This run uses the IHP SG13G2 PDK with a modified .lib file. The gates' delay, capacitance and power values were changed, so the results differ from those of the original IHP SG13G2. The other PDK files (.lef, .gds, wire RC) are unchanged.

==> src/rtl/alu_sched.sv <==
// alu_sched: shares one registered ALU between NREQ requesters.
// Accepts one operation per handshake, waits the ALU latency and returns
// result, flags and requester id on a single valid/ready response port.
// Build option: define ALU_SCHED_FIXED_PRIO_EN for fixed (lowest index wins)
// priority; otherwise round-robin arbitration is used.
module alu_sched #(
    parameter int unsigned NREQ = 4,
    parameter int unsigned OPW  = 4,
    parameter int unsigned LAT  = 1
) (
    input  logic                      clk,
    input  logic                      rst,
    input  logic [NREQ-1:0]           req_valid,
    output logic [NREQ-1:0]           req_ready,
    input  logic [NREQ*OPW-1:0]       req_op,
    input  logic [NREQ*8-1:0]         req_a,
    input  logic [NREQ*8-1:0]         req_b,
    output logic [OPW-1:0]            alu_op,
    output logic [7:0]                alu_a,
    output logic [7:0]                alu_b,
    input  logic [31:0]               alu_result,
    input  logic                      alu_cf,
    input  logic                      alu_of,
    output logic                      rsp_valid,
    input  logic                      rsp_ready,
    output logic [$clog2(NREQ)-1:0]   rsp_id,
    output logic [31:0]               rsp_result,
    output logic                      rsp_cf,
    output logic                      rsp_zf,
    output logic                      rsp_nf,
    output logic                      rsp_of,
    output logic                      rsp_err,
    output logic                      busy
);

    localparam int unsigned IDW = $clog2(NREQ);
    localparam int unsigned CW  = $clog2(LAT + 1);

    typedef enum logic [1:0] {
        S_IDLE = 2'd0,
        S_WAIT = 2'd1,
        S_RESP = 2'd2
    } state_e;

    state_e            state_q, state_d;
    logic [CW-1:0]     cnt_q, cnt_d;
`ifndef ALU_SCHED_FIXED_PRIO_EN
    logic [IDW-1:0]    ptr_q, ptr_d;
`endif
    logic [OPW-1:0]    alu_op_q, alu_op_d;
    logic [7:0]        alu_a_q, alu_a_d;
    logic [7:0]        alu_b_q, alu_b_d;
    logic [IDW-1:0]    rsp_id_q, rsp_id_d;
    logic [31:0]       rsp_result_q, rsp_result_d;
    logic              rsp_cf_q, rsp_cf_d;
    logic              rsp_zf_q, rsp_zf_d;
    logic              rsp_nf_q, rsp_nf_d;
    logic              rsp_of_q, rsp_of_d;
    logic              rsp_err_q, rsp_err_d;

    logic              grant_found_c;
    logic [IDW-1:0]    grant_id_c;
    logic [OPW-1:0]    sel_op_c;
    logic [7:0]        sel_a_c;
    logic [7:0]        sel_b_c;
    logic              op_ok_c;

    // Arbiter: pick the winning requester among those asserting valid
    always_comb begin : arb
`ifndef ALU_SCHED_FIXED_PRIO_EN
        int unsigned idx;
        idx = 0;
`endif
        grant_found_c = 1'b0;
        grant_id_c    = '0;
`ifdef ALU_SCHED_FIXED_PRIO_EN
        // Scanning downward leaves the lowest valid index as the winner
        for (int i = NREQ - 1; i >= 0; i--) begin
            if (req_valid[IDW'(i)]) begin
                grant_found_c = 1'b1;
                grant_id_c    = IDW'(i);
            end
        end
`else
        // Search starts just after the last winner so every requester rotates in
        for (int k = 0; k < NREQ; k++) begin
            idx = (32'(ptr_q) + 32'd1 + 32'(k)) % NREQ;
            if (!grant_found_c && req_valid[IDW'(idx)]) begin
                grant_found_c = 1'b1;
                grant_id_c    = IDW'(idx);
            end
        end
`endif
    end

    // Winner's payload and opcode legality (1..10 are real ALU operations)
    always_comb begin : sel
        sel_op_c = req_op[32'(grant_id_c) * OPW +: OPW];
        sel_a_c  = req_a[32'(grant_id_c) * 8 +: 8];
        sel_b_c  = req_b[32'(grant_id_c) * 8 +: 8];
        op_ok_c  = (32'(sel_op_c) >= 32'd1) && (32'(sel_op_c) <= 32'd10);
    end

    // Grant is only visible while idle
    always_comb begin : ready_gen
        req_ready = '0;
        if (state_q == S_IDLE && grant_found_c) begin
            req_ready = NREQ'(1) << grant_id_c;
        end
    end

    // Next-state and register updates for the scheduler FSM
    always_comb begin : fsm_next
        state_d      = state_q;
        cnt_d        = cnt_q;
`ifndef ALU_SCHED_FIXED_PRIO_EN
        ptr_d        = ptr_q;
`endif
        alu_op_d     = alu_op_q;
        alu_a_d      = alu_a_q;
        alu_b_d      = alu_b_q;
        rsp_id_d     = rsp_id_q;
        rsp_result_d = rsp_result_q;
        rsp_cf_d     = rsp_cf_q;
        rsp_zf_d     = rsp_zf_q;
        rsp_nf_d     = rsp_nf_q;
        rsp_of_d     = rsp_of_q;
        rsp_err_d    = rsp_err_q;

        case (state_q)
            S_IDLE: begin
                if (grant_found_c) begin
                    rsp_id_d = grant_id_c;
`ifndef ALU_SCHED_FIXED_PRIO_EN
                    ptr_d    = grant_id_c;
`endif
                    if (op_ok_c) begin
                        alu_op_d = sel_op_c;
                        alu_a_d  = sel_a_c;
                        alu_b_d  = sel_b_c;
                        cnt_d    = CW'(LAT);
                        state_d  = S_WAIT;
                    end else begin
                        // Bad opcode: answer directly, ALU inputs untouched
                        rsp_result_d = '0;
                        rsp_cf_d     = 1'b0;
                        rsp_zf_d     = 1'b0;
                        rsp_nf_d     = 1'b0;
                        rsp_of_d     = 1'b0;
                        rsp_err_d    = 1'b1;
                        state_d      = S_RESP;
                    end
                end
            end
            S_WAIT: begin
                if (cnt_q != '0) begin
                    cnt_d = cnt_q - CW'(1);
                end else begin
                    rsp_result_d = alu_result;
                    rsp_cf_d     = alu_cf;
                    rsp_of_d     = alu_of;
                    rsp_zf_d     = (alu_result == 32'd0);
                    rsp_nf_d     = alu_result[31];
                    rsp_err_d    = 1'b0;
                    state_d      = S_RESP;
                end
            end
            S_RESP: begin
                if (rsp_ready) begin
                    state_d = S_IDLE;
                end
            end
            default: begin
                state_d = S_IDLE;
            end
        endcase
    end

    // State and datapath registers
    always_ff @(posedge clk or posedge rst) begin : regs
        if (rst) begin
            state_q      <= S_IDLE;
            cnt_q        <= '0;
`ifndef ALU_SCHED_FIXED_PRIO_EN
            ptr_q        <= IDW'(NREQ - 1);
`endif
            alu_op_q     <= '0;
            alu_a_q      <= '0;
            alu_b_q      <= '0;
            rsp_id_q     <= '0;
            rsp_result_q <= '0;
            rsp_cf_q     <= 1'b0;
            rsp_zf_q     <= 1'b0;
            rsp_nf_q     <= 1'b0;
            rsp_of_q     <= 1'b0;
            rsp_err_q    <= 1'b0;
        end else begin
            state_q      <= state_d;
            cnt_q        <= cnt_d;
`ifndef ALU_SCHED_FIXED_PRIO_EN
            ptr_q        <= ptr_d;
`endif
            alu_op_q     <= alu_op_d;
            alu_a_q      <= alu_a_d;
            alu_b_q      <= alu_b_d;
            rsp_id_q     <= rsp_id_d;
            rsp_result_q <= rsp_result_d;
            rsp_cf_q     <= rsp_cf_d;
            rsp_zf_q     <= rsp_zf_d;
            rsp_nf_q     <= rsp_nf_d;
            rsp_of_q     <= rsp_of_d;
            rsp_err_q    <= rsp_err_d;
        end
    end

    assign alu_op     = alu_op_q;
    assign alu_a      = alu_a_q;
    assign alu_b      = alu_b_q;
    assign rsp_valid  = (state_q == S_RESP);
    assign rsp_id     = rsp_id_q;
    assign rsp_result = rsp_result_q;
    assign rsp_cf     = rsp_cf_q;
    assign rsp_zf     = rsp_zf_q;
    assign rsp_nf     = rsp_nf_q;
    assign rsp_of     = rsp_of_q;
    assign rsp_err    = rsp_err_q;
    assign busy       = (state_q != S_IDLE);

endmodule

==> config.mk <==
export PLATFORM = ihp-sg13g2
export DESIGN_NAME = alu_sched
export DESIGN_NICKNAME = d
export VERILOG_FILES = /design/src/rtl/alu_sched.sv
export SDC_FILE = /design/constraint.sdc
export NUM_CORES = 1
export LEC_CHECK = 0
export BUFFER_PORTS_ARGS = -buffer_cell sg13g2_buf_2
export CAP_MARGIN = 20
export CORE_ASPECT_RATIO = 1.4
export CORE_MARGIN = 24
export CORE_UTILIZATION = 50
export DETAILED_ROUTE_END_ITERATION = 6
export LIB_FILES = /design/modified/sg13g2_stdcell_typ_1p20V_25C.lib
export MAX_ROUTING_LAYER = Metal4
export PLACE_DENSITY = 0.85
export SYNTH_ARGS = -nofsm -noshare
export SYNTH_HDL_FRONTEND = slang
export SYNTH_SLANG_ARGS = --single-unit
==> constraint.sdc <==
create_clock -name clk -period 7.2 [get_ports clk]
set_input_delay 0.72 -clock clk [delete_from_list [all_inputs] [get_ports clk]]
set_output_delay 0.72 -clock clk [all_outputs]
set_load 0.02 [all_outputs]
==> ihp-sg13g2_excerpts/config.mk <==
# Some lines of ihp-sg13g2/config.mk
# The design's config.mk overrides what is set with ?=.
export DONT_USE_CELLS += \
sg13g2_lgcp_1 \
sg13g2_sighold \
sg13g2_slgcp_1 \
sg13g2_dfrbp_2
export MIN_ROUTING_LAYER    ?= Metal2
export MAX_ROUTING_LAYER    ?= Metal5
==> ihp-sg13g2_excerpts/tech.lef <==
# Some lines of ihp-sg13g2/lef/sg13g2_tech.lef
LAYER Metal2
  TYPE ROUTING ;
  DIRECTION VERTICAL ;
  PITCH 0.48 ;
  WIDTH 0.20 ;
END Metal2
LAYER Metal3
  TYPE ROUTING ;
  DIRECTION HORIZONTAL ;
  PITCH 0.42 ;
  WIDTH 0.20 ;
END Metal3
LAYER Metal4
  TYPE ROUTING ;
  DIRECTION VERTICAL ;
  PITCH 0.48 ;
  WIDTH 0.20 ;
END Metal4
LAYER Metal5
  TYPE ROUTING ;
  DIRECTION HORIZONTAL ;
  PITCH 0.42 ;
  WIDTH 0.20 ;
END Metal5
# Some lines of ihp-sg13g2/lef/sg13g2_stdcell.lef
SITE CoreSite
  CLASS CORE ;
  SIZE 0.48 BY 3.78 ;
END CoreSite
==> ihp-sg13g2_excerpts/setRC.tcl <==
# Some lines of ihp-sg13g2/setRC.tcl
# kohm/um and pF/um, for estimates until the routed wires are extracted.
set_layer_rc -layer Metal2 -resistance 2.53519E-03 -capacitance 1.69121E-04
set_layer_rc -layer Metal3 -resistance 1.54329E-03 -capacitance 1.82832E-04
set_layer_rc -layer Metal4 -resistance 6.31424E-04 -capacitance 1.66454E-04
set_layer_rc -layer Metal5 -resistance 6.84051E-04 -capacitance 8.57431E-05
set_wire_rc -signal -resistance 2.07259E-03 -capacitance 1.73072E-04
set_wire_rc -clock -resistance 2.48603E-03 -capacitance 1.44812E-04
==> ihp-sg13g2_excerpts/modified/cells.lib <==
/* modified .lib: these are not the original PDK's values */
/* Excerpt of the modified library that the flow read. Cells: for some kinds of gate, the type with
   the most total area after synthesis of the first run. It also covers part of the worst setup path
   after synthesis of the first run. Delay tables are given for some arcs of that path, cut to the
   rows and columns near its slews and loads. Of an arc's conditions, only those that set its delay
   on the path are kept. Further tables are examples, with their first few index points only.
   Everything else is left out. */
/* /design/modified/sg13g2_stdcell_typ_1p20V_25C.lib (modified) */
library (sg13g2_stdcell_typ_1p20V_25C) {
  delay_model : table_lookup;
  capacitive_load_unit (1,pf);
  leakage_power_unit : "1pW";
  time_unit : "1ns";
  voltage_unit : "1V";
  nom_voltage : 1.2;
  power_lut_template (POWER_7x7ds1) {
    variable_1 : input_transition_time;
    variable_2 : total_output_net_capacitance;
  }
  lu_table_template (TIMING_DELAY_7x7ds1) {
    variable_1 : input_net_transition;
    variable_2 : total_output_net_capacitance;
  }
  power_lut_template (passive_POWER_7x1ds1) {
    variable_1 : input_transition_time;
  }
  cell (sg13g2_a21o_1) {
    area : 12.7008;
    cell_leakage_power : 106.058;
    pin (X) {
      direction : "output";
      function : "((A1*A2)+B1)";
      internal_power () {
        related_pin : "B1";
        rise_power (POWER_7x7ds1) {
          index_1 ("0.0186, 0.0966");
          index_2 ("0.001, 0.0234");
          values ( \
            "0.00681673, 0.00727061", \
            "0.00642841, 0.00681361" \
          );
        }
      }
    }
    pin (A1) {
      direction : "input";
      capacitance : 0.00233712;
      rise_capacitance : 0.00233058;
      fall_capacitance : 0.00234366;
    }
    pin (A2) {
      direction : "input";
      capacitance : 0.00241431;
      rise_capacitance : 0.0024522;
      fall_capacitance : 0.00237642;
    }
    pin (B1) {
      direction : "input";
      capacitance : 0.0022632;
      rise_capacitance : 0.00231853;
      fall_capacitance : 0.00220789;
    }
  }
  cell (sg13g2_a221oi_1) {
    area : 14.5152;
    pin (Y) {
      direction : "output";
      function : "!((A1*A2)+(B1*B2)+C1)";
      timing () {
        related_pin : "A2";
        timing_sense : negative_unate;
        timing_type : combinational;
        when : "(A1 * B1 * !B2 * !C1)";
        cell_rise (TIMING_DELAY_7x7ds1) {
          index_1 ("0.0186, 0.0966");
          index_2 ("0.001, 0.0234");
          values ( \
            "0.141159, 0.378752", \
            "0.177177, 0.416266" \
          );
        }
      }
    }
    pin (A1) {
      direction : "input";
      capacitance : 0.00255123;
      rise_capacitance : 0.00252947;
      fall_capacitance : 0.00257299;
    }
    pin (A2) {
      direction : "input";
      capacitance : 0.00258212;
      rise_capacitance : 0.00262365;
      fall_capacitance : 0.0025406;
    }
    pin (B1) {
      direction : "input";
      capacitance : 0.0025151;
      rise_capacitance : 0.00250794;
      fall_capacitance : 0.00252225;
    }
    pin (B2) {
      direction : "input";
      capacitance : 0.00259771;
      rise_capacitance : 0.00265331;
      fall_capacitance : 0.00254211;
    }
    pin (C1) {
      direction : "input";
      capacitance : 0.00245607;
      rise_capacitance : 0.0025227;
      fall_capacitance : 0.00238945;
    }
  }
  cell (sg13g2_and2_1) {
    area : 9.072;
    cell_leakage_power : 158.251;
    pin (X) {
      direction : "output";
      function : "(A*B)";
      timing () {
        related_pin : "A";
        timing_sense : positive_unate;
        timing_type : combinational;
        cell_fall (TIMING_DELAY_7x7ds1) {
          index_1 ("0.0186, 0.0966");
          index_2 ("0.001, 0.0234, 0.039");
          values ( \
            "0.0919002, 0.183046, 0.239972", \
            "0.146598, 0.240016, 0.297172" \
          );
        }
      }
    }
    pin (A) {
      direction : "input";
      capacitance : 0.0020849;
      rise_capacitance : 0.00208638;
      fall_capacitance : 0.00208341;
    }
    pin (B) {
      direction : "input";
      capacitance : 0.00207962;
      rise_capacitance : 0.00212339;
      fall_capacitance : 0.00203585;
    }
  }
  cell (sg13g2_buf_1) {
    area : 7.2576;
    cell_leakage_power : 105.904;
    pin (X) {
      direction : "output";
      function : "A";
      timing () {
        related_pin : "A";
        timing_sense : positive_unate;
        timing_type : combinational;
        cell_fall (TIMING_DELAY_7x7ds1) {
          index_1 ("0.0186, 0.0966, 0.174");
          index_2 ("0.0234, 0.039");
          values ( \
            "0.1586, 0.209878", \
            "0.20894, 0.260315", \
            "0.240292, 0.291827" \
          );
        }
      }
    }
    pin (A) {
      direction : "input";
      capacitance : 0.00226339;
      rise_capacitance : 0.00229273;
      fall_capacitance : 0.00223405;
    }
  }
  cell (sg13g2_buf_16) {
    area : 45.36;
    pin (X) {
      direction : "output";
      function : "A";
      timing () {
        related_pin : "A";
        timing_sense : positive_unate;
        timing_type : combinational;
        cell_rise (TIMING_DELAY_7x7ds1) {
          index_1 ("0.0186, 0.0966");
          index_2 ("0.001, 0.3744");
          values ( \
            "0.0822753, 0.191015", \
            "0.137607, 0.248101" \
          );
        }
      }
    }
    pin (A) {
      direction : "input";
      capacitance : 0.0170499;
      rise_capacitance : 0.0173358;
      fall_capacitance : 0.016764;
    }
  }
  cell (sg13g2_dfrbpq_1) {
    area : 48.9888;
    cell_leakage_power : 653.46;
    pin (Q) {
      direction : "output";
      function : "IQ";
      timing () {
        related_pin : "CLK";
        timing_sense : non_unate;
        timing_type : rising_edge;
        cell_rise (TIMING_DELAY_7x7ds1) {
          index_1 ("0.0186, 0.0966");
          index_2 ("0.001, 0.0234");
          values ( \
            "0.151623, 0.214909", \
            "0.188067, 0.251911" \
          );
        }
      }
    }
    pin (CLK) {
      direction : "input";
      capacitance : 0.00252041;
      rise_capacitance : 0.00270211;
      fall_capacitance : 0.00230842;
      internal_power () {
        rise_power (passive_POWER_7x1ds1) {
          index_1 ("0.0186, 0.0966, 0.174");
          values ( \
            "0.0145818, 0.0140719, 0.0141067" \
          );
        }
      }
    }
    pin (D) {
      direction : "input";
      capacitance : 0.00129185;
      rise_capacitance : 0.00128267;
      fall_capacitance : 0.00130105;
    }
    pin (RESET_B) {
      direction : "input";
      capacitance : 0.00462886;
      rise_capacitance : 0.0046379;
      fall_capacitance : 0.00462133;
    }
    ff (IQ,IQN) {
      clear : "RESET_B'";
      clocked_on : "CLK";
      next_state : "D";
    }
  }
  cell (sg13g2_inv_1) {
    area : 5.4432;
    cell_leakage_power : 41.5821;
    pin (Y) {
      direction : "output";
      function : "!(A)";
      timing () {
        related_pin : "A";
        timing_sense : negative_unate;
        timing_type : combinational;
        cell_fall (TIMING_DELAY_7x7ds1) {
          index_1 ("0.0186, 0.0966, 0.174");
          index_2 ("0.001, 0.0234");
          values ( \
            "0.0188896, 0.0685408", \
            "0.0377, 0.111957", \
            "0.0478865, 0.1443" \
          );
        }
      }
    }
    pin (A) {
      direction : "input";
      capacitance : 0.00232263;
      rise_capacitance : 0.00236455;
      fall_capacitance : 0.00228073;
    }
  }
  cell (sg13g2_mux4_1) {
    area : 38.1024;
    cell_leakage_power : 497.523;
    pin (X) {
      direction : "output";
      function : "(A0*(!S0*!S1))+(A1*(S0*!S1))+(A2*(!S0*S1))+(A3*(S0*S1))";
      timing () {
        related_pin : "A0";
        timing_sense : positive_unate;
        timing_type : combinational;
        cell_rise (TIMING_DELAY_7x7ds1) {
          index_1 ("0.0186, 0.0966, 0.174");
          index_2 ("0.001, 0.0234, 0.039");
          values ( \
            "0.208989, 0.330106, 0.398456", \
            "0.259078, 0.3804, 0.448775", \
            "0.300965, 0.423727, 0.492135" \
          );
        }
      }
      internal_power () {
        related_pin : "S1";
        rise_power (POWER_7x7ds1) {
          index_1 ("0.0186, 0.0966");
          index_2 ("0.001, 0.0234");
          values ( \
            "0.00981614, 0.0102111", \
            "0.0102034, 0.0106818" \
          );
        }
      }
    }
    pin (A0) {
      direction : "input";
      capacitance : 0.0020868;
      rise_capacitance : 0.00211941;
      fall_capacitance : 0.00205419;
    }
    pin (A1) {
      direction : "input";
      capacitance : 0.00206981;
      rise_capacitance : 0.00210041;
      fall_capacitance : 0.00203921;
    }
    pin (A2) {
      direction : "input";
      capacitance : 0.00208579;
      rise_capacitance : 0.0021171;
      fall_capacitance : 0.00205448;
    }
    pin (A3) {
      direction : "input";
      capacitance : 0.00213211;
      rise_capacitance : 0.00216254;
      fall_capacitance : 0.00210166;
    }
    pin (S0) {
      direction : "input";
      capacitance : 0.00618659;
      rise_capacitance : 0.007373;
      fall_capacitance : 0.00500017;
    }
    pin (S1) {
      direction : "input";
      capacitance : 0.00376354;
      rise_capacitance : 0.00380498;
      fall_capacitance : 0.0037221;
    }
  }
  cell (sg13g2_nand2_1) {
    area : 7.2576;
    cell_leakage_power : 119.431;
    pin (Y) {
      direction : "output";
      function : "!(A*B)";
      timing () {
        related_pin : "A";
        timing_sense : negative_unate;
        timing_type : combinational;
        cell_rise (TIMING_DELAY_7x7ds1) {
          index_1 ("0.0186, 0.0966, 0.174");
          index_2 ("0.001, 0.0234");
          values ( \
            "0.0352129, 0.134633", \
            "0.0677437, 0.200745", \
            "0.0839779, 0.253127" \
          );
        }
      }
    }
    pin (A) {
      direction : "input";
      capacitance : 0.00288593;
      rise_capacitance : 0.00292764;
      fall_capacitance : 0.00284422;
    }
    pin (B) {
      direction : "input";
      capacitance : 0.00297812;
      rise_capacitance : 0.00309603;
      fall_capacitance : 0.0028602;
    }
  }
  cell (sg13g2_nor3_1) {
    area : 9.072;
    pin (Y) {
      direction : "output";
      function : "!(A+B+C)";
      timing () {
        related_pin : "B";
        timing_sense : negative_unate;
        timing_type : combinational;
        cell_rise (TIMING_DELAY_7x7ds1) {
          index_1 ("0.0966, 0.174, 0.3294, 0.6408");
          index_2 ("0.001, 0.0234");
          values ( \
            "0.176564, 0.546976", \
            "0.205734, 0.594993", \
            "0.244197, 0.686664", \
            "0.295174, 0.841544" \
          );
        }
      }
    }
    pin (A) {
      direction : "input";
      capacitance : 0.00261955;
      rise_capacitance : 0.00258401;
      fall_capacitance : 0.00265508;
    }
    pin (B) {
      direction : "input";
      capacitance : 0.00262937;
      rise_capacitance : 0.00262101;
      fall_capacitance : 0.00263774;
    }
    pin (C) {
      direction : "input";
      capacitance : 0.00252192;
      rise_capacitance : 0.00258928;
      fall_capacitance : 0.00245457;
    }
  }
  cell (sg13g2_nor4_1) {
    area : 10.8864;
    cell_leakage_power : 67.838;
    pin (Y) {
      direction : "output";
      function : "!(A+B+C+D)";
    }
    pin (A) {
      direction : "input";
      capacitance : 0.00259847;
      rise_capacitance : 0.00256859;
      fall_capacitance : 0.00262835;
    }
    pin (B) {
      direction : "input";
      capacitance : 0.00261261;
      rise_capacitance : 0.00260467;
      fall_capacitance : 0.00262054;
    }
    pin (C) {
      direction : "input";
      capacitance : 0.00258593;
      rise_capacitance : 0.00259797;
      fall_capacitance : 0.00257388;
    }
    pin (D) {
      direction : "input";
      capacitance : 0.00246435;
      rise_capacitance : 0.00254428;
      fall_capacitance : 0.00238444;
    }
  }
  cell (sg13g2_o21ai_1) {
    area : 9.072;
    cell_leakage_power : 88.648;
    pin (Y) {
      direction : "output";
      function : "!((A1+A2)*B1)";
      timing () {
        related_pin : "A1";
        timing_sense : negative_unate;
        timing_type : combinational;
        cell_rise (TIMING_DELAY_7x7ds1) {
          index_1 ("0.0186, 0.0966, 0.174");
          index_2 ("0.001, 0.0234");
          values ( \
            "0.0935781, 0.313078", \
            "0.133488, 0.358445", \
            "0.159438, 0.397271" \
          );
        }
      }
    }
    pin (A1) {
      direction : "input";
      capacitance : 0.00242752;
      rise_capacitance : 0.00249421;
      fall_capacitance : 0.00236082;
    }
    pin (A2) {
      direction : "input";
      capacitance : 0.00240523;
      rise_capacitance : 0.00253983;
      fall_capacitance : 0.00227064;
    }
    pin (B1) {
      direction : "input";
      capacitance : 0.00231093;
      rise_capacitance : 0.00237573;
      fall_capacitance : 0.00224614;
    }
  }
  cell (sg13g2_or3_1) {
    area : 12.7008;
    cell_leakage_power : 91.4423;
    pin (X) {
      direction : "output";
      function : "(A+B+C)";
      timing () {
        related_pin : "A";
        timing_sense : positive_unate;
        timing_type : combinational;
        cell_rise (TIMING_DELAY_7x7ds1) {
          index_1 ("0.0186, 0.0966, 0.174");
          index_2 ("0.001, 0.0234");
          values ( \
            "0.0664931, 0.136163", \
            "0.108605, 0.178681", \
            "0.137236, 0.208437" \
          );
        }
      }
    }
    pin (A) {
      direction : "input";
      capacitance : 0.00225698;
      rise_capacitance : 0.00226618;
      fall_capacitance : 0.00224778;
    }
    pin (B) {
      direction : "input";
      capacitance : 0.00219904;
      rise_capacitance : 0.00223101;
      fall_capacitance : 0.00216707;
    }
    pin (C) {
      direction : "input";
      capacitance : 0.00209068;
      rise_capacitance : 0.00217447;
      fall_capacitance : 0.0020069;
    }
  }
}
Results with the modified .lib:
# The excerpt's cells in the synthesized netlist of the first run
[synth_cell_usage] lib_cell="dfrbpq_1" n=63 total_area_um2=3086.3
[synth_cell_usage] lib_cell="mux4_1" n=20 total_area_um2=762.0
[synth_cell_usage] lib_cell="a21o_1" n=38 total_area_um2=482.6
[synth_cell_usage] lib_cell="and2_1" n=36 total_area_um2=326.6
[synth_cell_usage] lib_cell="nor4_1" n=9 total_area_um2=98.0
[synth_cell_usage] lib_cell="buf_1" n=10 total_area_um2=72.6
[synth_cell_usage] lib_cell="buf_16" n=1 total_area_um2=45.4
[synth_cell_usage] lib_cell="inv_1" n=8 total_area_um2=43.5
[synth_cell_usage] lib_cell="nand2_1" n=5 total_area_um2=36.3
[synth_cell_usage] lib_cell="nor3_1" n=4 total_area_um2=36.3
[synth_cell_usage] lib_cell="o21ai_1" n=3 total_area_um2=27.2
[synth_cell_usage] lib_cell="a221oi_1" n=1 total_area_um2=14.5
[synth_cell_usage] lib_cell="or3_1" n=1 total_area_um2=12.7
[synth_cell_usage] lib_cell="types not in the excerpt (13)" n=50 total_area_um2=684.0
[synth_cell_usage] lib_cell="total" n=249 total_area_um2=5728.0

# Slew, load and delay along the worst setup path after synthesis of the first run
# OpenSTA, ideal clock, no wires.
[synth_path_start] path_type="in2out" input_arrival_ns=0.7200
[synth_arcs] lib_cell="and2_1" arc="A -> X" edge_in_out="fall -> fall" in_slew_ns=0.0000 fanout=2 load_pF=0.0047 arc_delay_ns=0.0940
[synth_arcs] lib_cell="a221oi_1" arc="A2 -> Y" edge_in_out="fall -> rise" in_slew_ns=0.0435 fanout=1 load_pF=0.0039 arc_delay_ns=0.1831
[synth_arcs] lib_cell="buf_4" arc="A -> X" edge_in_out="rise -> rise" in_slew_ns=0.1415 fanout=3 load_pF=0.0321 arc_delay_ns=0.2292
[synth_arcs] lib_cell="buf_16" arc="A -> X" edge_in_out="rise -> rise" in_slew_ns=0.0782 fanout=10 load_pF=0.0556 arc_delay_ns=0.1407
[synth_arcs] lib_cell="inv_1" arc="A -> Y" edge_in_out="rise -> fall" in_slew_ns=0.0445 fanout=4 load_pF=0.0172 arc_delay_ns=0.0670
[synth_arcs] lib_cell="buf_1" arc="A -> X" edge_in_out="fall -> fall" in_slew_ns=0.0588 fanout=10 load_pF=0.0376 arc_delay_ns=0.2314
[synth_arcs] lib_cell="nor3_1" arc="B -> Y" edge_in_out="fall -> rise" in_slew_ns=0.1800 fanout=1 load_pF=0.0200 arc_delay_ns=0.5391
[synth_path_end] arrival_time_ns=2.2046 required_ns=6.4800 slack_ns=4.2754

Results with the modified .lib:
==> results_dict.tcl, run 1 <==
set metrics [dict create \
    outcome "finished, violations left" \
    violations "fanout limit" \
    cts.clk_slew.worst_paths_ns 0.05 \
    cts_root_buf "buf_4" \
    ctsHoldBuffers 0 \
    drc 0 \
    cp_max_fo 8 \
    fin_skew_ns 0.00294 \
    drt_iter0_drc 95 \
    p_leak_nw 217 \
    relSlewSlack 0.730 \
    syn_area_sq_um 5730 \
    worstRegToRegCells 9 \
    finalCritPeriodShare 0.498 \
    final_hold_viol_count 0 \
    required_ns 7.58 \
    cts_setup_buffers 0 \
    drv_fanout 1 \
    syn_nets 370 \
    pin_count 186 \
    place_congestion 0.782 \
    min_from "rsp_err" \
    timing.hold.ws_ns 0.298 \
    cts_tree "done" \
    core_area_sq_um 10900 \
    placedCellCount 447 \
    yosysSeqAreaShare 0.539 \
    insertion_delay_ns 0.50 \
    path_class "in2reg" \
    firstDrtPassIters 4 \
    routed_wl_mm 15.3 \
    die-area_sq_um 24200 \
    cts_resized 0 \
    worst_setup_path_end_kind "flop" \
    start_util 0.525 \
    ant_nets 0 \
    grt_busiest_layer "Metal2" \
    antenna_cells 0 \
    timing.rr.end "alu_b[6]" \
    report.final.slew_viol_count 0 \
    rsz0062_at_grt "no" \
    synthDistinctLibCells 26 \
    stdcell_count 465 \
    synth_area_leaders "dfrbpq_1 (54%), mux4_1 (13%), a21o_1 (8.4%), mux2_1 (6.7%), and2_1 (5.7%)" \
    cts_inserted_buffers 17 \
    cellPowerDensity_nw_per_um2 235 \
    antenna_found_initial 0 \
    numClockSinks 63 \
    die_h_um 175 \
    final_layout_size_suffix_gt1_frac 0.443 \
    cts_max_path_buffers 2 \
    grtUsageTotal 0.118 \
    worst_pin_slew_ns 0.677 \
    setup_viol 0 \
    grt_pass1_wl_mm 22.2 \
    yosysTopAreaCell "dfrbpq_1" \
    hold_class "reg2reg" \
    synth_ff_type "dfrbpq_1" \
    num-nets-final 587 \
    r2r_start "ptr_q[0]" \
    min_to "rsp_err" \
    min_path_cells 2 \
    finalCriticalPeriod_ns 3.59 \
    grt.metal2_usage 0.198 \
    syn-mean-instance-area_sq_um 23.0 \
    vias 2652 \
    taps 0 \
    r2r_setup_slack_ns 3.70 \
    post_drt_wl_per_cell_um 33.0 \
    use_metal3 0.148 \
    setup_tns_ns 0 \
    synthCells 249 \
    worstPathArrival_ns 3.97 \
    dieWidth_um 138 \
    grt_pass1_vias 2901 \
    netlist.area_leader.share 0.539 \
    peakVddDrop_uv 2040 \
    htreeDepth 4 \
    cap_viol_max_count 0 \
    rows 32 \
    synth_seq_cells 63 \
    grt_max_degree 17 \
    place.detailed.hpwl_mm 13.3 \
    grt_use_metal4 0.000567 \
    yosysWarnings 1 \
    area_growth_pct 36.9 \
    max_freq_ghz 0.279 \
    start_kind "input port" \
    portBuffers 185 \
    via_per_inst 5.70 \
    gr-total-overflow 0 \
]
## where the power goes
group / internal, mW / switching [mW] / total, mW
sequential: 0.868 / 0.0409 / 0.909
clock: 0.192 / 0.0866 / 0.279
combinational: 0.385 / 0.268 / 0.653
total: 1.45 / 0.395 / 1.84
## how the worst max path moves through the flow
| stage | start | end | slack, ns | cells past startpoint |
|---|---|---|---|---|
| after detailed placement | req_valid[1] | alu_b[6] | 3.11 | 10 |
| after global routing | req_valid[1] | alu_a[5] | 3.36 | 10 |
| after global placement | req_valid[1] | alu_a[6] | 3.26 | 10 |
| after floorplan | req_valid[1] | req_ready[3] | 4.28 | 7 |
| final | req_valid[1] | alu_b[6] | 3.61 | 10 |
| after CTS | req_valid[1] | alu_b[6] | 3.62 | 10 |
## flip-flops by register name, summed over array words and instances (netlist names)
name	count
rsp_result	32
alu_a	8
alu_b	8
alu_op	4
ptr_q	2
rsp_id	2
state_q	2
cnt_q	1
rsp_cf	1
rsp_err	1
rsp_of	1
rsp_zf	1
## metal layers
metal,up-vias,wire length [um]
Metal1,1416,-
Metal2,1202,7520
Metal3,34,7670
Metal4,0,128
Metal5,-,0
## cells in the mapped netlist, types with 2 or more instances
library cell and count:
buf_4 3, nand2_1 5, nor3_1 4, a21oi_2 2, buf_1 10, mux2_1 21, o21ai_1 3, nor2_1 5
nand3_1 4, a21oi_1 4, mux4_1 20, and2_1 36, a21o_1 38, inv_1 8, nand4_1 2, nand2b_1 4
dfrbpq_1 63, nor4_1 9
## critical path: stages
cell and delay [ns]:
buf_2 0.11, and2_1 0.15, a221oi_1 0.59, mux4_1 0.61, a21o_1 0.19, a21oi_2 0.12
nand4_1 0.55, buf_1 0.38, buf_1 0.29, mux2_1 0.27
## metrics by stage
stage | worst slack, ns | util | cell area [sq um] | power (mW)
3_5_place_dp | 3.11 | 0.682 | 7440 | 1.58
2_1_floorplan | 4.28 | - | 5730 | 1.38
5_1_grt | 3.36 | 0.718 | 7840 | 1.92
4_1_cts | 3.62 | 0.718 | 7840 | 1.85
3_3_place_gp | 3.26 | 0.682 | 7440 | 1.56
6_report | 3.61 | 0.718 | 7840 | 1.84
## kinds of logic (layout without fill, tap and decap cells)
family          after synthesis  after routing  share of synthesized area
buf+inv                      23            239                     0.0374
mux                          41             41                      0.200
simple gates                 73             73                      0.119
flops                        63             63                      0.539
compound gates               49             49                      0.105
## layout by cell type, fill, tap and decap left out
| master | count |
|---|---|
| a21oi_1 | 4 |
| nand2_1 | 5 |
| or3_1 | 1 |
| nor2_1 | 5 |
| nand4_1 | 2 |
| and2_1 | 36 |
| nor4_1 | 9 |
| dfrbpq_1 | 63 |
| buf_2 | 186 |
| inv_1 | 8 |
| or2_1 | 1 |
| nor4_2 | 1 |
| nand2b_1 | 4 |
| o21ai_1 | 3 |
| buf_1 | 28 |
| mux2_1 | 21 |
| buf_8 | 16 |
| nand3b_1 | 1 |
| a22oi_1 | 1 |
| buf_4 | 1 |
| nor3_1 | 4 |
| a21oi_2 | 2 |
| a21o_1 | 38 |
| nand3_1 | 4 |
| a221oi_1 | 1 |
| mux4_1 | 20 |
## cell type report
type | count | area (sq um)
Fill cell | 464 | 3080
Inverter | 8 | 43.5
Clock buffer | 18 | 401
Timing Repair Buffer | 213 | 1880
Sequential cell | 63 | 3090
Multi-Input combinational cell | 163 | 2430
Note: power is estimated with default switching activity, not from simulation.
==> inputs of run 2 (changes only) <==
--- a/config.mk
+++ b/config.mk
@@ -9,11 +9,11 @@
 export CAP_MARGIN = 20
 export CORE_ASPECT_RATIO = 1.4
 export CORE_MARGIN = 24
-export CORE_UTILIZATION = 50
+export CORE_UTILIZATION = 47
 export DETAILED_ROUTE_END_ITERATION = 6
 export LIB_FILES = /design/modified/sg13g2_stdcell_typ_1p20V_25C.lib
 export MAX_ROUTING_LAYER = Metal4
-export PLACE_DENSITY = 0.85
+export PLACE_DENSITY = 0.8
 export SYNTH_ARGS = -nofsm -noshare
 export SYNTH_HDL_FRONTEND = slang
 export SYNTH_SLANG_ARGS = --single-unit
==> constraint.sdc (replaced) <==
create_clock -name clk -period 3.7 [get_ports clk]
set_input_delay 0.37 -clock clk [delete_from_list [all_inputs] [get_ports clk]]
set_output_delay 0.37 -clock clk [all_outputs]
set_load 0.02 [all_outputs]
Results with the modified .lib:
==> results_dict.tcl, run 2 (synthesis gave the netlist of run 1 again) <==
set metrics [dict create \
    largest_reg_flops 32 \
    min_from "rsp_ready" \
    htreeDepth 4 \
    portBuffers 185 \
    worst_path_max_delay_cell "mux4_1" \
    fillCellCount 539 \
    peakVddDrop_uv 4050 \
    place.detailed.hpwl_mm 13.0 \
    cts_root_buf "buf_4" \
    vias 2609 \
    cts.clk_slew.worst_paths_ns 0.05 \
    finalCritPeriodShare 0.849 \
    path_cells "and2_1, a221oi_1, mux4_1, a21o_1, a21oi_2, nand4_1, buf_2, mux2_1" \
    path_class "reg2reg" \
    grtUsageTotal 0.113 \
    post_drt_wl_per_cell_um 32.2 \
    slowest_delay_ns 0.61 \
    finalCriticalPeriod_ns 3.14 \
    r2r_start "ptr_q[0]" \
    firstDrtPassIters 4 \
    drc 0 \
    mostFrequentLayoutCells "buf_2 (188), dfrbpq_1 (63), a21o_1 (38)" \
    p_leak_nw 243 \
    antenna_cells 0 \
    place_congestion 0.762 \
    drt_iter0_drc 99 \
    rows 33 \
    worst_pin_slew_ns 0.666 \
    cts_resized 0 \
    numClockSinks 63 \
    startpoint "ptr_q[0]" \
    start_kind "flop" \
    antenna_found_initial 0 \
    violations "fanout limit" \
    pin_count 186 \
    setup_tns_ns 0 \
    max_freq_ghz 0.318 \
    worst_setup_path_end_kind "flop" \
    num-nets-final 586 \
    final_layout_size_suffix_gt1_frac 0.448 \
    core_area_sq_um 11600 \
    rsz0062_at_grt "no" \
    final_hold_viol_count 0 \
    required_ns 4.09 \
    gr-total-overflow 0 \
    cellPowerDensity_nw_per_um2 457 \
    via_per_inst 5.62 \
    cp_max_fo 8 \
    routed_wl_mm 14.9 \
    cts_setup_buffers 0 \
    dieWidth_um 141 \
    critPathBufInv 1 \
    cap_viol_max_count 0 \
    fin_skew_ns 0.00288 \
    worstPathArrival_ns 3.53 \
    report.final.slew_viol_count 0 \
    hold_class "in2reg" \
    ant_nets 0 \
    taps 0 \
    outcome "finished, violations left" \
    drv_fanout 1 \
    cts_max_path_buffers 2 \
    area_growth_pct 36.8 \
    die-area_sq_um 25200 \
    grt_pass1_vias 2969 \
    crit_family "compound AO/OA/AOI/OAI gates" \
    final_common_cell "buf_2" \
    grt_max_degree 17 \
    setup_viol 0 \
    cts_tree "done" \
    relSlewSlack 0.734 \
    cts_inserted_buffers 17 \
    die_h_um 179 \
    fin_total_pwr_mw 3.58 \
    start_util 0.493 \
    ctsHoldBuffers 0 \
    insertion_delay_ns 0.50 \
    grt_pass1_wl_mm 21.6 \
]
[run 2: cell types whose count changed in the layout (fill, tap and decap cells not counted), sizes merged]
| cell | change |
|---|---|
| buf | -1 |
[run 2: layout make-up]
cell class,count,area (sq um),share of cell area
Multi-Input combinational cell,163,2430,0.310
Timing Repair Buffer,212,1880,0.240
Inverter,8,43.5,0.00556
Clock buffer,18,401,0.0512
Sequential cell,63,3090,0.394
[run 2: worst paths after layout]
kind | slack (ns) | endpoint | depth (start not counted)
max | 0.56 | alu_a[5] | 8
min | 0.18 | state_q[1] | 3
max reg2reg | 0.56 | alu_a[5] | 8
min reg2reg | 0.30 | rsp_err | 2
max in group asynchronous | 2.47 | rsp_result[4] | 5
min in group asynchronous | 0.21 | rsp_result[23] | 2
[run 2: per-layer routing]
metal / wire length, um / GRT usage / up-vias
Metal1: - / - / 1416
Metal2: 7110 / 0.183 / 1169
Metal3: 7700 / 0.147 / 24
Metal4: 116 / 0 / 0
Metal5: 0 / - / -
[run 2: stage by stage]
| step | util | cell area, sq um | cells | hold WS [ns] | setup slack (ns) |
|---|---|---|---|---|---|
| finish | 0.675 | 7840 | 464 | 0.176 | 0.557 |
| global route | 0.675 | 7840 | 464 | 0.129 | 0.274 |
| CTS | 0.675 | 7840 | 464 | 0.154 | 0.585 |
| detailed placement | 0.640 | 7440 | 446 | 0.285 | 0.328 |
| global placement | 0.640 | 7440 | 446 | 0.281 | 0.436 |
| floorplan | - | 5730 | 249 | 0.279 | 1.20 |
[run 2: power by group]
part           internal [mW]  switching [mW]  total, mW
clock network          0.373           0.170      0.544
registers               1.69          0.0754       1.76
logic                  0.753           0.518       1.27
[run 2: worst register-to-register path, stage delays in order, from the launching register on]
cell and delay, ns:
dfrbpq_1 0.20, and2_1 0.16, a221oi_1 0.58, mux4_1 0.61, a21o_1 0.19, a21oi_2 0.11, nand4_1 0.54, buf_2 0.37
mux2_1 0.25
